==> config.mk <==
export PLATFORM = asap7
export DESIGN_NAME = switch_input_conditioner
export DESIGN_NICKNAME = d
export VERILOG_FILES = /design/src/rtl/io_pkg.sv /design/src/rtl/sync2_debounce.sv /design/src/rtl/switch_input_conditioner.sv
export SDC_FILE = /design/constraint.sdc
export NUM_CORES = 1
export LEC_CHECK = 0
export BUFFER_PORTS_ARGS = -buffer_cell BUFx2_ASAP7_75t_R
export CAP_MARGIN = 15
export CORE_MARGIN = 2
export CORE_UTILIZATION = 37
export CORNER = TC
export DETAILED_ROUTE_END_ITERATION = 12
export GPL_TIMING_DRIVEN = 0
export HOLD_SLACK_MARGIN = 5.0
export MAX_ROUTING_LAYER = M5
export SYNTH_ARGS = -nofsm -noshare
export SYNTH_HDL_FRONTEND = slang
export SYNTH_SLANG_ARGS = --single-unit
==> constraint.sdc <==
# times in ps, capacitances in fF
create_clock -name clk -period 365 [get_ports clk]
set_input_delay 109.5 -clock clk [delete_from_list [all_inputs] [get_ports clk]]
set_output_delay 109.5 -clock clk [all_outputs]
set_load 10 [all_outputs]
==> src/rtl/io_pkg.sv <==
// Shared IO definitions for the switch/button front end.
// Button FSM states, debounce default and switch MMIO map.
package io_pkg;

  typedef enum logic [1:0] {
    IDLE         = 2'd0,
    PRESS_WAIT   = 2'd1,
    PRESSED      = 2'd2,
    RELEASE_WAIT = 2'd3
  } btn_state_e;

  // 10 ms at 100 MHz
  localparam int DB_COUNT_DEFAULT = 1000000;

  localparam logic [31:0] SW_LIVE_ADDR   = 32'h1000_0000;
  localparam logic [31:0] SW_SNAP_ADDR   = 32'h1000_0004;
  localparam logic [31:0] SW_STATUS_ADDR = 32'h1000_0008;

endpackage

==> src/rtl/sync2_debounce.sv <==
// Two-flop synchroniser plus shared stable counter for a bus.
// A new level is accepted after DB_COUNT unchanged cycles.
module sync2_debounce #(
  parameter int WIDTH    = 1,
  parameter int DB_COUNT = 4,
  parameter int CNT_W    = 20
) (
  input  logic             clk,
  input  logic             rst,
  input  logic [WIDTH-1:0] d_i,
  output logic [WIDTH-1:0] sync_o,
  output logic [WIDTH-1:0] stable_o
);

  localparam logic [CNT_W-1:0] LAST = CNT_W'(DB_COUNT - 1);

  logic [WIDTH-1:0] meta_q;
  logic [WIDTH-1:0] sync_q;
  logic [WIDTH-1:0] prev_q;
  logic [WIDTH-1:0] stable_q, stable_d;
  logic [CNT_W-1:0] cnt_q, cnt_d;

  // count consecutive unchanged samples that differ from stable
  always_comb begin
    stable_d = stable_q;
    cnt_d    = cnt_q;
    if (sync_q == stable_q) begin
      cnt_d = '0;
    end else if (sync_q != prev_q) begin
      cnt_d = '0;
    end else if (cnt_q == LAST) begin
      stable_d = sync_q;
      cnt_d    = '0;
    end else begin
      cnt_d = cnt_q + CNT_W'(1);
    end
  end

  // synchroniser, history and debounce state
  always_ff @(posedge clk) begin
    if (!rst) begin
      meta_q   <= '0;
      sync_q   <= '0;
      prev_q   <= '0;
      stable_q <= '0;
      cnt_q    <= '0;
    end else begin
      meta_q   <= d_i;
      sync_q   <= meta_q;
      prev_q   <= sync_q;
      stable_q <= stable_d;
      cnt_q    <= cnt_d;
    end
  end

  assign sync_o   = sync_q;
  assign stable_o = stable_q;

endmodule

==> src/rtl/switch_input_conditioner.sv <==
// Switch/button conditioning: debounced switch word,
// confirm pulse, press-time snapshot and sticky valid flag.
module switch_input_conditioner
  import io_pkg::*;
#(
  parameter int SW_WIDTH = 16,
  parameter int DB_COUNT = DB_COUNT_DEFAULT,
  parameter int CNT_W    = 20
) (
  input  logic                clk,
  input  logic                rst,
  input  logic [SW_WIDTH-1:0] sw_raw,
  input  logic                btn_raw,
  input  logic                rd_ack,
  output logic [SW_WIDTH-1:0] sw_stable,
  output logic [SW_WIDTH-1:0] sw_snapshot,
  output logic                confirm_pulse,
  output logic                snapshot_valid
);

  localparam logic [CNT_W-1:0] LAST = CNT_W'(DB_COUNT - 1);

  logic [SW_WIDTH-1:0] sw_s_unused;
  logic                btn_s;
  logic                btn_db_unused;

  sync2_debounce #(
    .WIDTH    (SW_WIDTH),
    .DB_COUNT (DB_COUNT),
    .CNT_W    (CNT_W)
  ) u_sw (
    .clk      (clk),
    .rst      (rst),
    .d_i      (sw_raw),
    .sync_o   (sw_s_unused),
    .stable_o (sw_stable)
  );

  sync2_debounce #(
    .WIDTH    (1),
    .DB_COUNT (DB_COUNT),
    .CNT_W    (CNT_W)
  ) u_btn (
    .clk      (clk),
    .rst      (rst),
    .d_i      (btn_raw),
    .sync_o   (btn_s),
    .stable_o (btn_db_unused)
  );

  btn_state_e          state_q, state_d;
  logic [CNT_W-1:0]    cnt_q, cnt_d;
  logic                conf_q, conf_d;
  logic [SW_WIDTH-1:0] snap_q, snap_d;
  logic                valid_q, valid_d;

  // button FSM next state, confirm pulse and snapshot capture
  always_comb begin
    state_d = state_q;
    cnt_d   = cnt_q;
    conf_d  = 1'b0;
    snap_d  = snap_q;
    valid_d = valid_q & ~rd_ack;
    unique case (state_q)
      IDLE: begin
        if (btn_s) begin
          state_d = PRESS_WAIT;
          cnt_d   = '0;
        end
      end
      PRESS_WAIT: begin
        if (!btn_s) begin
          state_d = IDLE;
          cnt_d   = '0;
        end else if (cnt_q == LAST) begin
          state_d = PRESSED;
          cnt_d   = '0;
          conf_d  = 1'b1;
          snap_d  = sw_stable;
          valid_d = 1'b1;
        end else begin
          cnt_d = cnt_q + CNT_W'(1);
        end
      end
      PRESSED: begin
        if (!btn_s) begin
          state_d = RELEASE_WAIT;
          cnt_d   = '0;
        end
      end
      RELEASE_WAIT: begin
        if (btn_s) begin
          state_d = PRESSED;
          cnt_d   = '0;
        end else if (cnt_q == LAST) begin
          state_d = IDLE;
          cnt_d   = '0;
        end else begin
          cnt_d = cnt_q + CNT_W'(1);
        end
      end
      default: begin
        state_d = IDLE;
        cnt_d   = '0;
      end
    endcase
  end

  // FSM and output registers
  always_ff @(posedge clk) begin
    if (!rst) begin
      state_q <= IDLE;
      cnt_q   <= '0;
      conf_q  <= 1'b0;
      snap_q  <= '0;
      valid_q <= 1'b0;
    end else begin
      state_q <= state_d;
      cnt_q   <= cnt_d;
      conf_q  <= conf_d;
      snap_q  <= snap_d;
      valid_q <= valid_d;
    end
  end

  assign confirm_pulse  = conf_q;
  assign sw_snapshot    = snap_q;
  assign snapshot_valid = valid_q;

endmodule
# [Yosys cells after proc, flatten, opt, wreduce, memory -nomap -nowiden]
# Index checks and enable logic that the tools add are counted.
# Widths: inputs -> output; s select.
[word_totals] output_inout_bits=34 reg_bits=126 in_bits=20
[op_classes] n_mux=17 bitwise_logic=5 n_eq_ne=11 addsub=2 reduce_logical=7
[op_table] operator="$mux 20" n=5
[op_table] operator="$pmux 20 s4" n=1
[op_table] operator="$add 20x1->20 const B" n=2
[op_table] operator="$eq 20x20->1 const B" n=2
[op_table] operator="$eq 16x16->1" n=1
[op_table] operator="$ne 16x16->1" n=1
[op_table] operator="$mux 2" n=6
[op_table] operator="$reduce_and 3->1" n=3
[op_table] operator="$pmux 2 s4" n=1
[op_table] operator="$eq 2x2->1 const B" n=2
[op_table] operator="$mux 1" n=4
[op_table] operator="$not 1->1" n=4
[op_table] operator="$reduce_and 4->1" n=1
[op_table] operator="$reduce_or 4->1" n=1
[op_table] operator="$ne 3x2->1 const B" n=1
[op_table] operator="$ne 3x3->1 const B" n=1
[op_table] operator="$eq 2x1->1 const B" n=1
[op_table] operator="$logic_not 2->1" n=1
[op_table] operator="$ne 2x1->1 const B" n=1
[op_table] operator="$ne 2x2->1 const B" n=1
[op_table] operator="$reduce_and 2->1" n=1
[op_table] operator="$and 1x1->1" n=1

# [Logic depth before layout (Yosys ltp)]
# Gate-level depths: netlist of the first run.
[logic_depth] word_depth=5 depth_mapped=9 depth_no_buf=6

# [Hierarchy]
# From an unflattened synthesis of the first run, not the netlist that was laid out.
[hier_totals] cells_unflattened=670 area_unflattened_um2=93.720
[modules_own_cells] mod="sync2_debounce at u_sw" area_per_inst_um2=48.172 instances=1 cells_each=321
[modules_own_cells] mod="switch_input_conditioner" area_per_inst_um2=30.603 instances=1 cells_each=238
[modules_own_cells] mod="sync2_debounce at u_btn" area_per_inst_um2=14.944 instances=1 cells_each=111

# [Least setup slack after synthesis of the first run]
# OpenSTA, ideal clock, no wires.
[synth_path] path_kind="reg-to-reg" startpoint="reg cnt_q[2]" endpoint="reg snap_q[12], in the netlist sw_snapshot[12]" setup_slack_ps=19.7 path_buffers=3 synth_period_minus_slack_ps=345.3 stages_incl_launch_ff=10 required_ps=344.5 t_arrival_ps=324.8 cell_sequence="DFFHQNx1 > OR5x1 > BUFx6f > OR2x2 > OR4x1 > OR5x1 > BUFx6f > BUFx6f > NAND2x1 > OA211x2"
[synth_between] elab_chain_len=2
[synth_lines] item="start: declaration" line="switch_input_conditioner.sv:52" source="logic [CNT_W-1:0] cnt_q, cnt_d;"
[synth_lines] item="start signal: assignment" line="switch_input_conditioner.sv:119" source="cnt_q <= cnt_d;"
[synth_lines] item="$eq 20x20->1" line="switch_input_conditioner.sv:75" source="end else if (cnt_q == LAST) begin"
[synth_lines] item="$reduce_and 3->1 (no line)"
[synth_lines] item="end signal: assignment" line="switch_input_conditioner.sv:121" source="snap_q <= snap_d;"
[synth_lines] item="end: declaration" line="switch_input_conditioner.sv:54" source="logic [SW_WIDTH-1:0] snap_q, snap_d;"
# No other way between the ends.
# A chain may end at the register's enable or synchronous reset.

# [Worst setup path in the final report of the first run]
[layout_path] startpoint="reg cnt_q[4]" endpoint="reg snap_q[15], in the netlist sw_snapshot[15]"
# Same word-level chain as after synthesis.

==> results of run 1 <==
power by group through the flow:
stage | Combinational (mW) | Clock [mW] | Sequential (mW)
4_1_cts | 0.0395 | 0.454 | 0.421
3_5_place_dp | 0.0394 | 0 | 0.433
3_3_place_gp | 0.0393 | 0 | 0.433
5_1_grt | 0.0413 | 0.468 | 0.420
6_report | 0.0393 | 0.448 | 0.421
2_1_floorplan | 0.0316 | 0 | 0.432
cells in the final DEF, fill, tap and decap left out, drive strengths merged:
cell / n
DFFHQN: 126
INV: 107
BUF: 106
AND2: 64
AND3: 44
AO21: 39
NAND2: 36
XOR2: 20
OA211: 19
XNOR2: 18
OR4: 17
OR3: 15
OR2: 14
AND4: 11
OR5: 8
NOR2: 7
AND5: 6
OAI21: 5
OA21: 5
AO32: 2
AOI21: 1
AO211: 1
Yosys cell counts (6+ instances only):
cell / instances
OR4x1: 17
BUFx2: 17
XNOR2x2: 18
AO21x1: 39
OR5x1: 7
INVx1: 101
OR3x1: 15
AND5x1: 6
AND4x1: 11
DFFHQNx1: 126
OR2x2: 13
NOR2x1: 7
AND3x1: 44
XOR2x2: 20
NAND2x1: 36
AND2x2: 64
OA211x2: 19
worst paths after layout:
kind	from	endpoint	slack [ps]	depth (start not counted)
worst max-delay path	cnt_q[4]	sw_snapshot[15]	6	9
worst min register to register	u_sw.meta_q[0]	u_sw.sync_o[0]	56	2
worst max register to register	cnt_q[4]	sw_snapshot[15]	6	9
worst min-delay path	sw_raw[15]	u_sw.meta_q[15]	47	2
metal layers:
layer	up-vias	wire (µm)	track usage
M7	-	0	-
M6	0	0	-
M5	0	67	0.02166
M4	49	116	0.02095
M3	209	642	0.09671
M2	2510	574	0.1119
M1	2038	-	-
sequential cells by signal (all words and copies together), names as in the netlist:
name / flops
u_sw.stable_o: 16
u_sw.cnt_q: 20
state_q: 2
u_sw.prev_q: 16
u_sw.meta_q: 16
snapshot_valid: 1
u_sw.sync_o: 16
confirm_pulse: 1
u_btn.meta_q: 1
cnt_q: 20
sw_snapshot: 16
u_btn.sync_o: 1
cell families (layout without fill, tap and decap cells):
kind of cell	count (synthesis)	after routing	synth area share
AOI/OAI and AO/OA	72	72	0.09492
xor gates and xnor gates	38	38	0.07920
buffers and inverters	124	213	0.08488
DFF	126	126	0.4775
and+or+nand+nor	222	222	0.2635
worst max-delay path: cells and delay by family, from the launching register on:
family                 cells  cell delay (ps)
AOI/OAI and AO/OA          1               27
DFF                        1               59
and+or+nand+nor            5              182
buffers and inverters      3               71
metrics by stage:
step,cells,area [µm²],setup slack [ps],utilization
6_report,775,89.62,5.535,0.4444
5_1_grt,775,89.62,-0.7733,0.4444
4_1_cts,771,89.26,4.850,0.4426
3_5_place_dp,739,83.85,2.951,0.4158
3_3_place_gp,739,83.85,3.098,0.4158
2_1_floorplan,582,76.95,19.67,-
final cells by class:
type | count | area (µm²) | share of cell area
Tap cell | 104 | 3.033 | 0.03384
Multi-Input combinational cell | 332 | 33.69 | 0.3760
Buffer | 23 | 2.114 | 0.02359
Clock inverter | 6 | 0.4957 | 0.005531
Inverter | 101 | 4.418 | 0.04929
Sequential cell | 126 | 36.74 | 0.4100
Clock buffer | 26 | 4.913 | 0.05482
Timing Repair Buffer | 57 | 4.214 | 0.04701
repair_timing:
item                       in CTS  in global routing
setup buffers                   0                  4
gates resized for setup         0                  1
setup endpoints to repair       0                 15
==> results.json, run 1 <==
{
  "drc": 0,
  "synth_top_area_frac": 0.4775,
  "rsz0062_at_grt": "true",
  "dieArea_um2": 339.3,
  "pwr_density_cell_mw_per_mm2": 10130,
  "h-tree-depth": 4,
  "drv_cap": 0,
  "vias": 4806,
  "status": "complete, no violations",
  "p_sw_frac": 0.2077,
  "skew_ps": 5.492,
  "power_leakage_nw": 88.18,
  "port_buffers": 53,
  "ys_types": 27,
  "diodes": 0,
  "initial_core_util": 0.3816,
  "fin_crit_sh": 0.9848,
  "worstSetupStartpointType": "flop",
  "power.switching_mw": 0.1885,
  "p_total_mw": 0.9077,
  "cp.arrival_ps": 428,
  "die_y_um": 18.42,
  "hpwlAfterDp_um": 1076,
  "firstDrtPassIters": 4,
  "synthesis.instances": 582,
  "setup_viol": 0,
  "hold_buffers": 0,
  "area_growth_pct": 16.46,
  "finalHoldViolCount": 0,
  "yosys-top-cells-area": "DFFHQNx1 (48%), AND2x2 (7.3%), INVx1 (5.7%)",
  "yosysWarnings": 1,
  "worstPathRequired_ps": 433,
  "hp-class": "input port to flop",
  "max_stage_delay_ps": 59,
  "drtIter0Drc": 93,
  "rows": 52,
  "yosys.area.top_type": "DFFHQNx1",
  "synthArstFlopShare": 0,
  "crit_path_end_kind": "flop",
  "ys.flop_type": "DFFHQNx1",
  "vdd_drop_max_mv": 3.537,
  "cp_common_cell": "BUFx6f",
  "final_nets": 678,
  "routed_via_density": 6.201,
  "max_slew.worst_pin.slew_ps": 59.82,
  "synth_nets": 602,
  "finalSetupTns_ps": 0,
  "grt_max_degree": 17,
  "path_max_fanout": 10,
  "syn_area_um2": 76.95,
  "slew_viol_final": 0,
  "ys_seq_area_frac": 0.4775,
  "grt_util_all_layers": 0.06668,
  "cts_made_buffers": 17,
  "n_fill_cell": 967,
  "die_w_um": 18.42,
  "max_clock_freq_mhz": 2782,
  "hold_ws_ps": 46.70,
  "routed_wirelength_um": 1400,
  "cts.sinks": 126,
  "clock_latency_ps": 83,
  "maxSlewHeadroom": 0.8130,
  "ios": 54,
  "core-area_um2": 201.7,
  "clkPwrFrac": 0.493,
  "overflow": 0,
  "ys_seq_elements": 126,
  "sequentialPowerShare": 0.464,
  "gp_congestion": 0.5937,
  "cts_tree": "built",
  "period_needed_ps": 359.5,
  "slowest_stage": "DFFHQNx1",
  "cts_root_buf": "BUFx4",
  "avgRoutedWirePerCell_um": 1.806,
  "grt_pass1_vias": 4620,
  "antenna_left": 0,
  "grt_pass1_wl_um": 2261,
  "cts_buffer_depth": 2,
  "synth.avg_cell_area_um2": 0.1322,
  "clk_pin_slew_ps": 15,
  "drive_gt1_frac": 0.3800,
  "combPwrFrac": 0.043,
  "p_int_mw": 0.7191,
  "crit_chain": "OR5x1 > BUFx6f > OR2x2 > OR4x1 > OR5x1 > BUFx6f > BUFx6f > NAND2x1 > OA211x2",
  "crit_type": "flop to flop"
}
No activity file was read; power rests on OpenSTA's default activity.
==> run 2: changes to the inputs <==
--- a/config.mk
+++ b/config.mk
@@ -14,6 +14,8 @@
 export GPL_TIMING_DRIVEN = 0
 export HOLD_SLACK_MARGIN = 5.0
 export MAX_ROUTING_LAYER = M5
+export PLACE_DENSITY = 0.55
+export RECOVER_POWER = 100
 export SYNTH_ARGS = -nofsm -noshare
 export SYNTH_HDL_FRONTEND = slang
 export SYNTH_SLANG_ARGS = --single-unit
==> run 2 against run 1 <==
Total power grew 6.2%. Design area increased by 0.60%. Final cell count fell by 0.26%. Utilization rose by 0.27 points. Worst setup slack better by 8.8 ps. Sequential power about the same. First-iteration DRC count increased by 26%. Combinational power about the same. Clock-buffer cell count decreased by 2. Critical endpoint is now u_sw.cnt_q[19]. Highest routed layer unchanged.
==> results.json, run 2 (same netlist as run 1, synthesis figures left out) <==
{
  "grt_pass1_vias": 4537,
  "overflow": 0,
  "crit_type": "flop to flop",
  "setup_viol": 0,
  "cts_buffer_depth": 2,
  "multi_input_area_um2": 33.69,
  "drv_cap": 0,
  "period_needed_ps": 350.6,
  "max_stage_delay_ps": 68,
  "drc": 0,
  "grt_util_all_layers": 0.06663,
  "path_max_fanout": 7,
  "routed_via_density": 6.199,
  "area.sequential_um2": 36.74,
  "final_cell_mix": "DFFHQNx1 (126), INVx1 (101), BUFx2 (72)",
  "area_growth_pct": 17.17,
  "skew_ps": 5.718,
  "die_w_um": 18.42,
  "h-tree-depth": 4,
  "slowest_stage": "DFFHQNx1",
  "clk_pin_slew_ps": 16,
  "ios": 54,
  "cts_root_buf": "BUFx4",
  "vdd_drop_max_mv": 3.090,
  "power_leakage_nw": 89.00,
  "rows": 52,
  "slew_viol_final": 0,
  "final_nets": 676,
  "max_clock_freq_mhz": 2852,
  "maxSlewHeadroom": 0.8096,
  "finalHoldViolCount": 0,
  "finalSetupTns_ps": 0,
  "fin_crit_sh": 0.9606,
  "clock_latency_ps": 84,
  "worstSetupStartpointType": "flop",
  "core-area_um2": 201.7,
  "cts_tree": "built",
  "routed_wirelength_um": 1417,
  "cp.arrival_ps": 421,
  "antenna_left": 0,
  "vias": 4792,
  "max_slew.worst_pin.slew_ps": 60.94,
  "die_y_um": 18.42,
  "initial_core_util": 0.3816,
  "cts_made_buffers": 17,
  "reg.largest.list": "cnt_q x20, u_sw.cnt_q x20",
  "hp-class": "input port to flop",
  "diodes": 0,
  "grt_pass1_wl_um": 2237,
  "hpwlAfterDp_um": 1078,
  "port_buffers": 53,
  "cts.sinks": 126,
  "worstPathRequired_ps": 435,
  "p_total_mw": 0.9638,
  "crit_chain": "OR5x1 > OR4x2 > OR4x1 > OR2x2 > XOR2x2 > AND2x2",
  "grt_max_degree": 17,
  "drtIter0Drc": 117,
  "rsz0062_at_grt": "false",
  "avgRoutedWirePerCell_um": 1.833,
  "crit_path_end_kind": "flop",
  "drive_gt1_frac": 0.3782,
  "dieArea_um2": 339.3,
  "gp_congestion": 0.5728,
  "final_common_cell": "DFFHQNx1",
  "n_fill_cell": 1009,
  "status": "complete, no violations",
  "pwr_density_cell_mw_per_mm2": 10690,
  "firstDrtPassIters": 4
}
-- run 2: cell types whose count changed in the layout (fill, tap and decap cells not counted), sizes merged --
cell	delta
INV	+2
BUF	-4
-- run 2: cell type report --
cell class | count | area share
flip-flops and latches | 126 | 0.4075
multi-input cells | 332 | 0.3737
clock buffers | 24 | 0.06016
inverters | 101 | 0.04900
repair buffers | 55 | 0.04479
well taps | 104 | 0.03364
plain buffers | 23 | 0.02329
clock inverters | 8 | 0.007924
-- run 2: where the power goes --
group,total (mW),internal [mW],switching (mW)
combinational,0.0391,0.0224,0.0166
clock,0.504,0.324,0.181
sequential,0.420,0.416,0.00411
-- run 2: worst paths after layout --
kind	from	to	slack, ps	depth (start not counted)
setup reg to reg	u_sw.cnt_q[0]	u_sw.cnt_q[19]	14	6
hold / removal	sw_raw[10]	u_sw.meta_q[10]	45	2
setup / recovery	u_sw.cnt_q[0]	u_sw.cnt_q[19]	14	6
hold reg to reg	u_sw.meta_q[2]	u_sw.sync_o[2]	57	2
-- run 2: through the flow --
| step | cells | setup WS (ps) | util | hold slack, ps | instance area, µm² |
|---|---|---|---|---|---|
| after floorplan | 582 | 19.67 | - | 58.96 | 76.95 |
| after global placement | 739 | 3.391 | 0.4158 | 59.76 | 83.85 |
| after detailed placement | 739 | 3.211 | 0.4158 | 59.90 | 83.85 |
| final | 773 | 14.38 | 0.4471 | 44.87 | 90.16 |
| after global routing | 773 | 3.007 | 0.4471 | 39.53 | 90.16 |
| after CTS | 771 | 6.281 | 0.4462 | 42.60 | 89.99 |
-- run 2: metal layers --
metal  track usage  routed length, µm  vias up
M1               -                  -     2034
M2          0.1141                610     2529
M3         0.09462                641      181
M4         0.02380                108       48
M5         0.01885                 56        0
M6               -                  0        0
M7               -                  0        -
-- run 2: repair_timing --
item,CTS,global route
endpoints found under the setup margin,0,15
resized for setup,0,1
hold buffers,0,0
setup buffers,0,2
-- run 2: worst max-delay path, delay by kind of cell (launching register included) --
family / cells / cell delay [ps]
flops: 1 / 68
xor+xnor: 1 / 33
simple gates: 5 / 233
==> run 3: changes to the inputs <==
--- a/config.mk
+++ b/config.mk
@@ -5,6 +5,7 @@
 export SDC_FILE = /design/constraint.sdc
 export NUM_CORES = 1
 export LEC_CHECK = 0
+export ABC_AREA = 1
 export BUFFER_PORTS_ARGS = -buffer_cell BUFx2_ASAP7_75t_R
 export CAP_MARGIN = 15
 export CORE_MARGIN = 2
@@ -14,7 +15,7 @@
 export GPL_TIMING_DRIVEN = 0
 export HOLD_SLACK_MARGIN = 5.0
 export MAX_ROUTING_LAYER = M5
-export PLACE_DENSITY = 0.55
+export PLACE_DENSITY = 0.54
 export RECOVER_POWER = 100
 export SYNTH_ARGS = -nofsm -noshare
 export SYNTH_HDL_FRONTEND = slang
==> run 3 against run 2 <==
Sequential power is essentially flat. Synthesized cell count grew 25%. Flip-flop and latch count is the same. Wire length grew 21%. Hold slack lost 0.82 ps. First-iteration DRC count shrank 15%. Die area grew 19%. Register-to-register slack gained 11 ps. Combinational power grew 82%. Critical endpoint is now sw_snapshot[0]. Largest power group unchanged.
==> results.json, run 3 <==
{
  "post-cts-setup-buffers": 0,
  "synth.avg_cell_area_um2": 0.1321,
  "drtIter0Drc": 100,
  "post-route-cell-area_um2": 109.3,
  "path_max_fanout": 8,
  "grt_max_degree": 17,
  "final.setup.worst_slack_ps": 25.01,
  "core-area_um2": 255.5,
  "final_common_cell": "DFFHQNx1",
  "initial_core_util": 0.3770,
  "final_cell_mix": "DFFHQNx1 (126), NOR2x1 (105), INVx1 (87)",
  "synth_comb_area_leader": "simple AND/OR/NAND/NOR gates",
  "grt_util_all_layers": 0.06859,
  "finalHoldViolCount": 0,
  "grt_pass1_wl_um": 2751,
  "die_y_um": 20.14,
  "gp_congestion": 0.5942,
  "final_cells": 934,
  "p_int_mw": 0.7569,
  "synthesis.instances": 729,
  "max_stage_delay_ps": 68,
  "yosysWarnings": 1,
  "ys_seq_area_frac": 0.3814,
  "vias": 5634,
  "cp.arrival_ps": 414,
  "cpLargestDelayFamily": "simple AND/OR/NAND/NOR gates",
  "clk_pin_slew_ps": 14,
  "ys_seq_elements": 126,
  "cts_root_buf": "BUFx4",
  "drv_cap": 0,
  "crit_buf_inv": 1,
  "dp_cells": 899,
  "hpwlAfterDp_um": 1346,
  "worstSetupStartpointType": "flop",
  "max_clock_freq_mhz": 2941,
  "firstDrtPassIters": 4,
  "cts_made_buffers": 17,
  "drive_gt1_frac": 0.3186,
  "area_growth_pct": 13.49,
  "power.switching_mw": 0.2128,
  "port_buffers": 52,
  "slowest_stage": "DFFHQNx1",
  "pwr_density_cell_mw_per_mm2": 8871,
  "postLayoutCoreUtil": 0.4279,
  "overflow": 0,
  "dp_slack_ps": 18.85,
  "synth_nets": 749,
  "routed_via_density": 6.032,
  "worstPathRequired_ps": 439,
  "reg.largest.list": "cnt_q x20, u_sw.cnt_q x20",
  "cts_buffer_depth": 2,
  "slew_viol_final": 0,
  "period_needed_ps": 340.0,
  "skew_ps": 5.477,
  "diodes": 0,
  "synth-xor-area-share": 0.1282,
  "cts_tree": "built",
  "cp_common_cell": "NOR2x2",
  "vdd_drop_max_mv": 3.553,
  "syn_area_um2": 96.33,
  "crit_type": "flop to flop",
  "routed_wirelength_um": 1712,
  "power_leakage_nw": 100.1,
  "die_w_um": 20.14,
  "placed_area_um2": 103.6,
  "combPwrFrac": 0.073,
  "hp-class": "flop to flop",
  "crit_chain": "NOR2x2 > NAND2x2 > NOR2x2 > NAND2x2 > NOR2x2 > NAND2x2 > NOR2x2 > BUFx2 > NAND2x1 > AOI21x1",
  "status": "complete, no violations",
  "dieArea_um2": 405.4,
  "grt_pass1_vias": 5552,
  "sequentialPowerShare": 0.433,
  "crit_path_end_kind": "flop",
  "avgRoutedWirePerCell_um": 1.833,
  "synth_fa_ha_area_frac": 0,
  "rows": 59,
  "fin_crit_sh": 0.9315,
  "cts.sinks": 126,
  "cts_resized": 0,
  "final_nets": 823,
  "finalSetupTns_ps": 0,
  "synth_compound_area_frac": 0.1315,
  "yosys-top-cells-area": "DFFHQNx1 (38%), NOR2x1 (9.5%), NAND2x1 (7.7%)",
  "max_slew.worst_pin.slew_ps": 130.7,
  "yosys.area.top_type": "DFFHQNx1",
  "synthArstFlopShare": 0,
  "antenna_left": 0,
  "ios": 54,
  "synth_common_cells": "DFFHQNx1 (126), NOR2x1 (105), NAND2x1 (85)",
  "synth.most_common_cell": "DFFHQNx1",
  "p_sw_frac": 0.2194,
  "setup_viol": 0,
  "ys_types": 30,
  "ys.flop_type": "DFFHQNx1",
  "clock_latency_ps": 83,
  "clkPwrFrac": 0.494,
  "synth_top_area_frac": 0.3814,
  "hold_buffers": 0,
  "rsz0062_at_grt": "false",
  "h-tree-depth": 4,
  "synth_simple_gate_area_frac": 0.2812,
  "drc": 0,
  "maxSlewHeadroom": 0.5916
}
-- run 3: cell count changes in the layout (fill, tap and decap cells not counted), moves of 25 or more --
cell     delta
AND2x2     -36
AND3x1     -25
AO21x1     -31
AOI21x1    +42
NAND2x1    +49
NOR2x1     +98
OAI21x1    +37
-- run 3: path summary, 6_finish.rpt --
kind	start	end	slack (ps)	cells past startpoint
setup / recovery	cnt_q[0]	sw_snapshot[0]	25	10
hold reg to reg	u_sw.meta_q[10]	u_sw.sync_o[10]	44	1
hold / removal	u_sw.meta_q[10]	u_sw.sync_o[10]	44	1
setup reg to reg	cnt_q[0]	sw_snapshot[0]	25	10
-- run 3: cells by family after synthesis --
logic type,after synthesis
AND/OR/NAND/NOR,288
flip-flops,126
buffers and inverters,126
AO/OA/AOI/OAI,112
XOR/XNOR,77
-- run 3: cell type report --
class	instances	area, µm²
clock buffers	27	5.395
well taps	118	3.441
inverters	88	3.878
flip-flops and latches	126	36.74
multi-input cells	477	51.98
clock inverters	5	0.3937
repair buffers	55	4.039
plain buffers	38	3.455
fillers	1295	146.2
-- run 3: power groups by stage --
stage / registers (mW) / clock network [mW] / logic, mW
2_1_floorplan: 0.432 / 0 / 0.0615
3_3_place_gp: 0.432 / 0 / 0.0719
3_5_place_dp: 0.432 / 0 / 0.0721
4_1_cts: 0.420 / 0.486 / 0.0723
5_1_grt: 0.419 / 0.500 / 0.0750
6_report: 0.420 / 0.479 / 0.0710
-- run 3: stage by stage --
stage                     hold WS (ps)  power (mW)
after floorplan                  48.86      0.4933
after global placement           49.06      0.5040
after detailed placement         49.08      0.5043
after CTS                        42.62      0.9779
after global routing             38.88      0.9942
final                            44.05      0.9697
-- run 3: worst register-to-register path, delay by kind of cell (launching register included) --
family | cells | stage delay, ps
AND/OR/NAND/NOR | 8 | 215
flip-flops | 1 | 68
AO/OA/AOI/OAI | 1 | 11
buffers and inverters | 1 | 37
-- run 3: routing by layer --
layer,up-vias,routed length [µm],GRT usage
M1,2409,-,-
M2,3012,694,0.1098
M3,154,882,0.1117
M4,59,74,0.01598
M5,0,61,0.01748
M6,0,0,-
M7,-,0,-
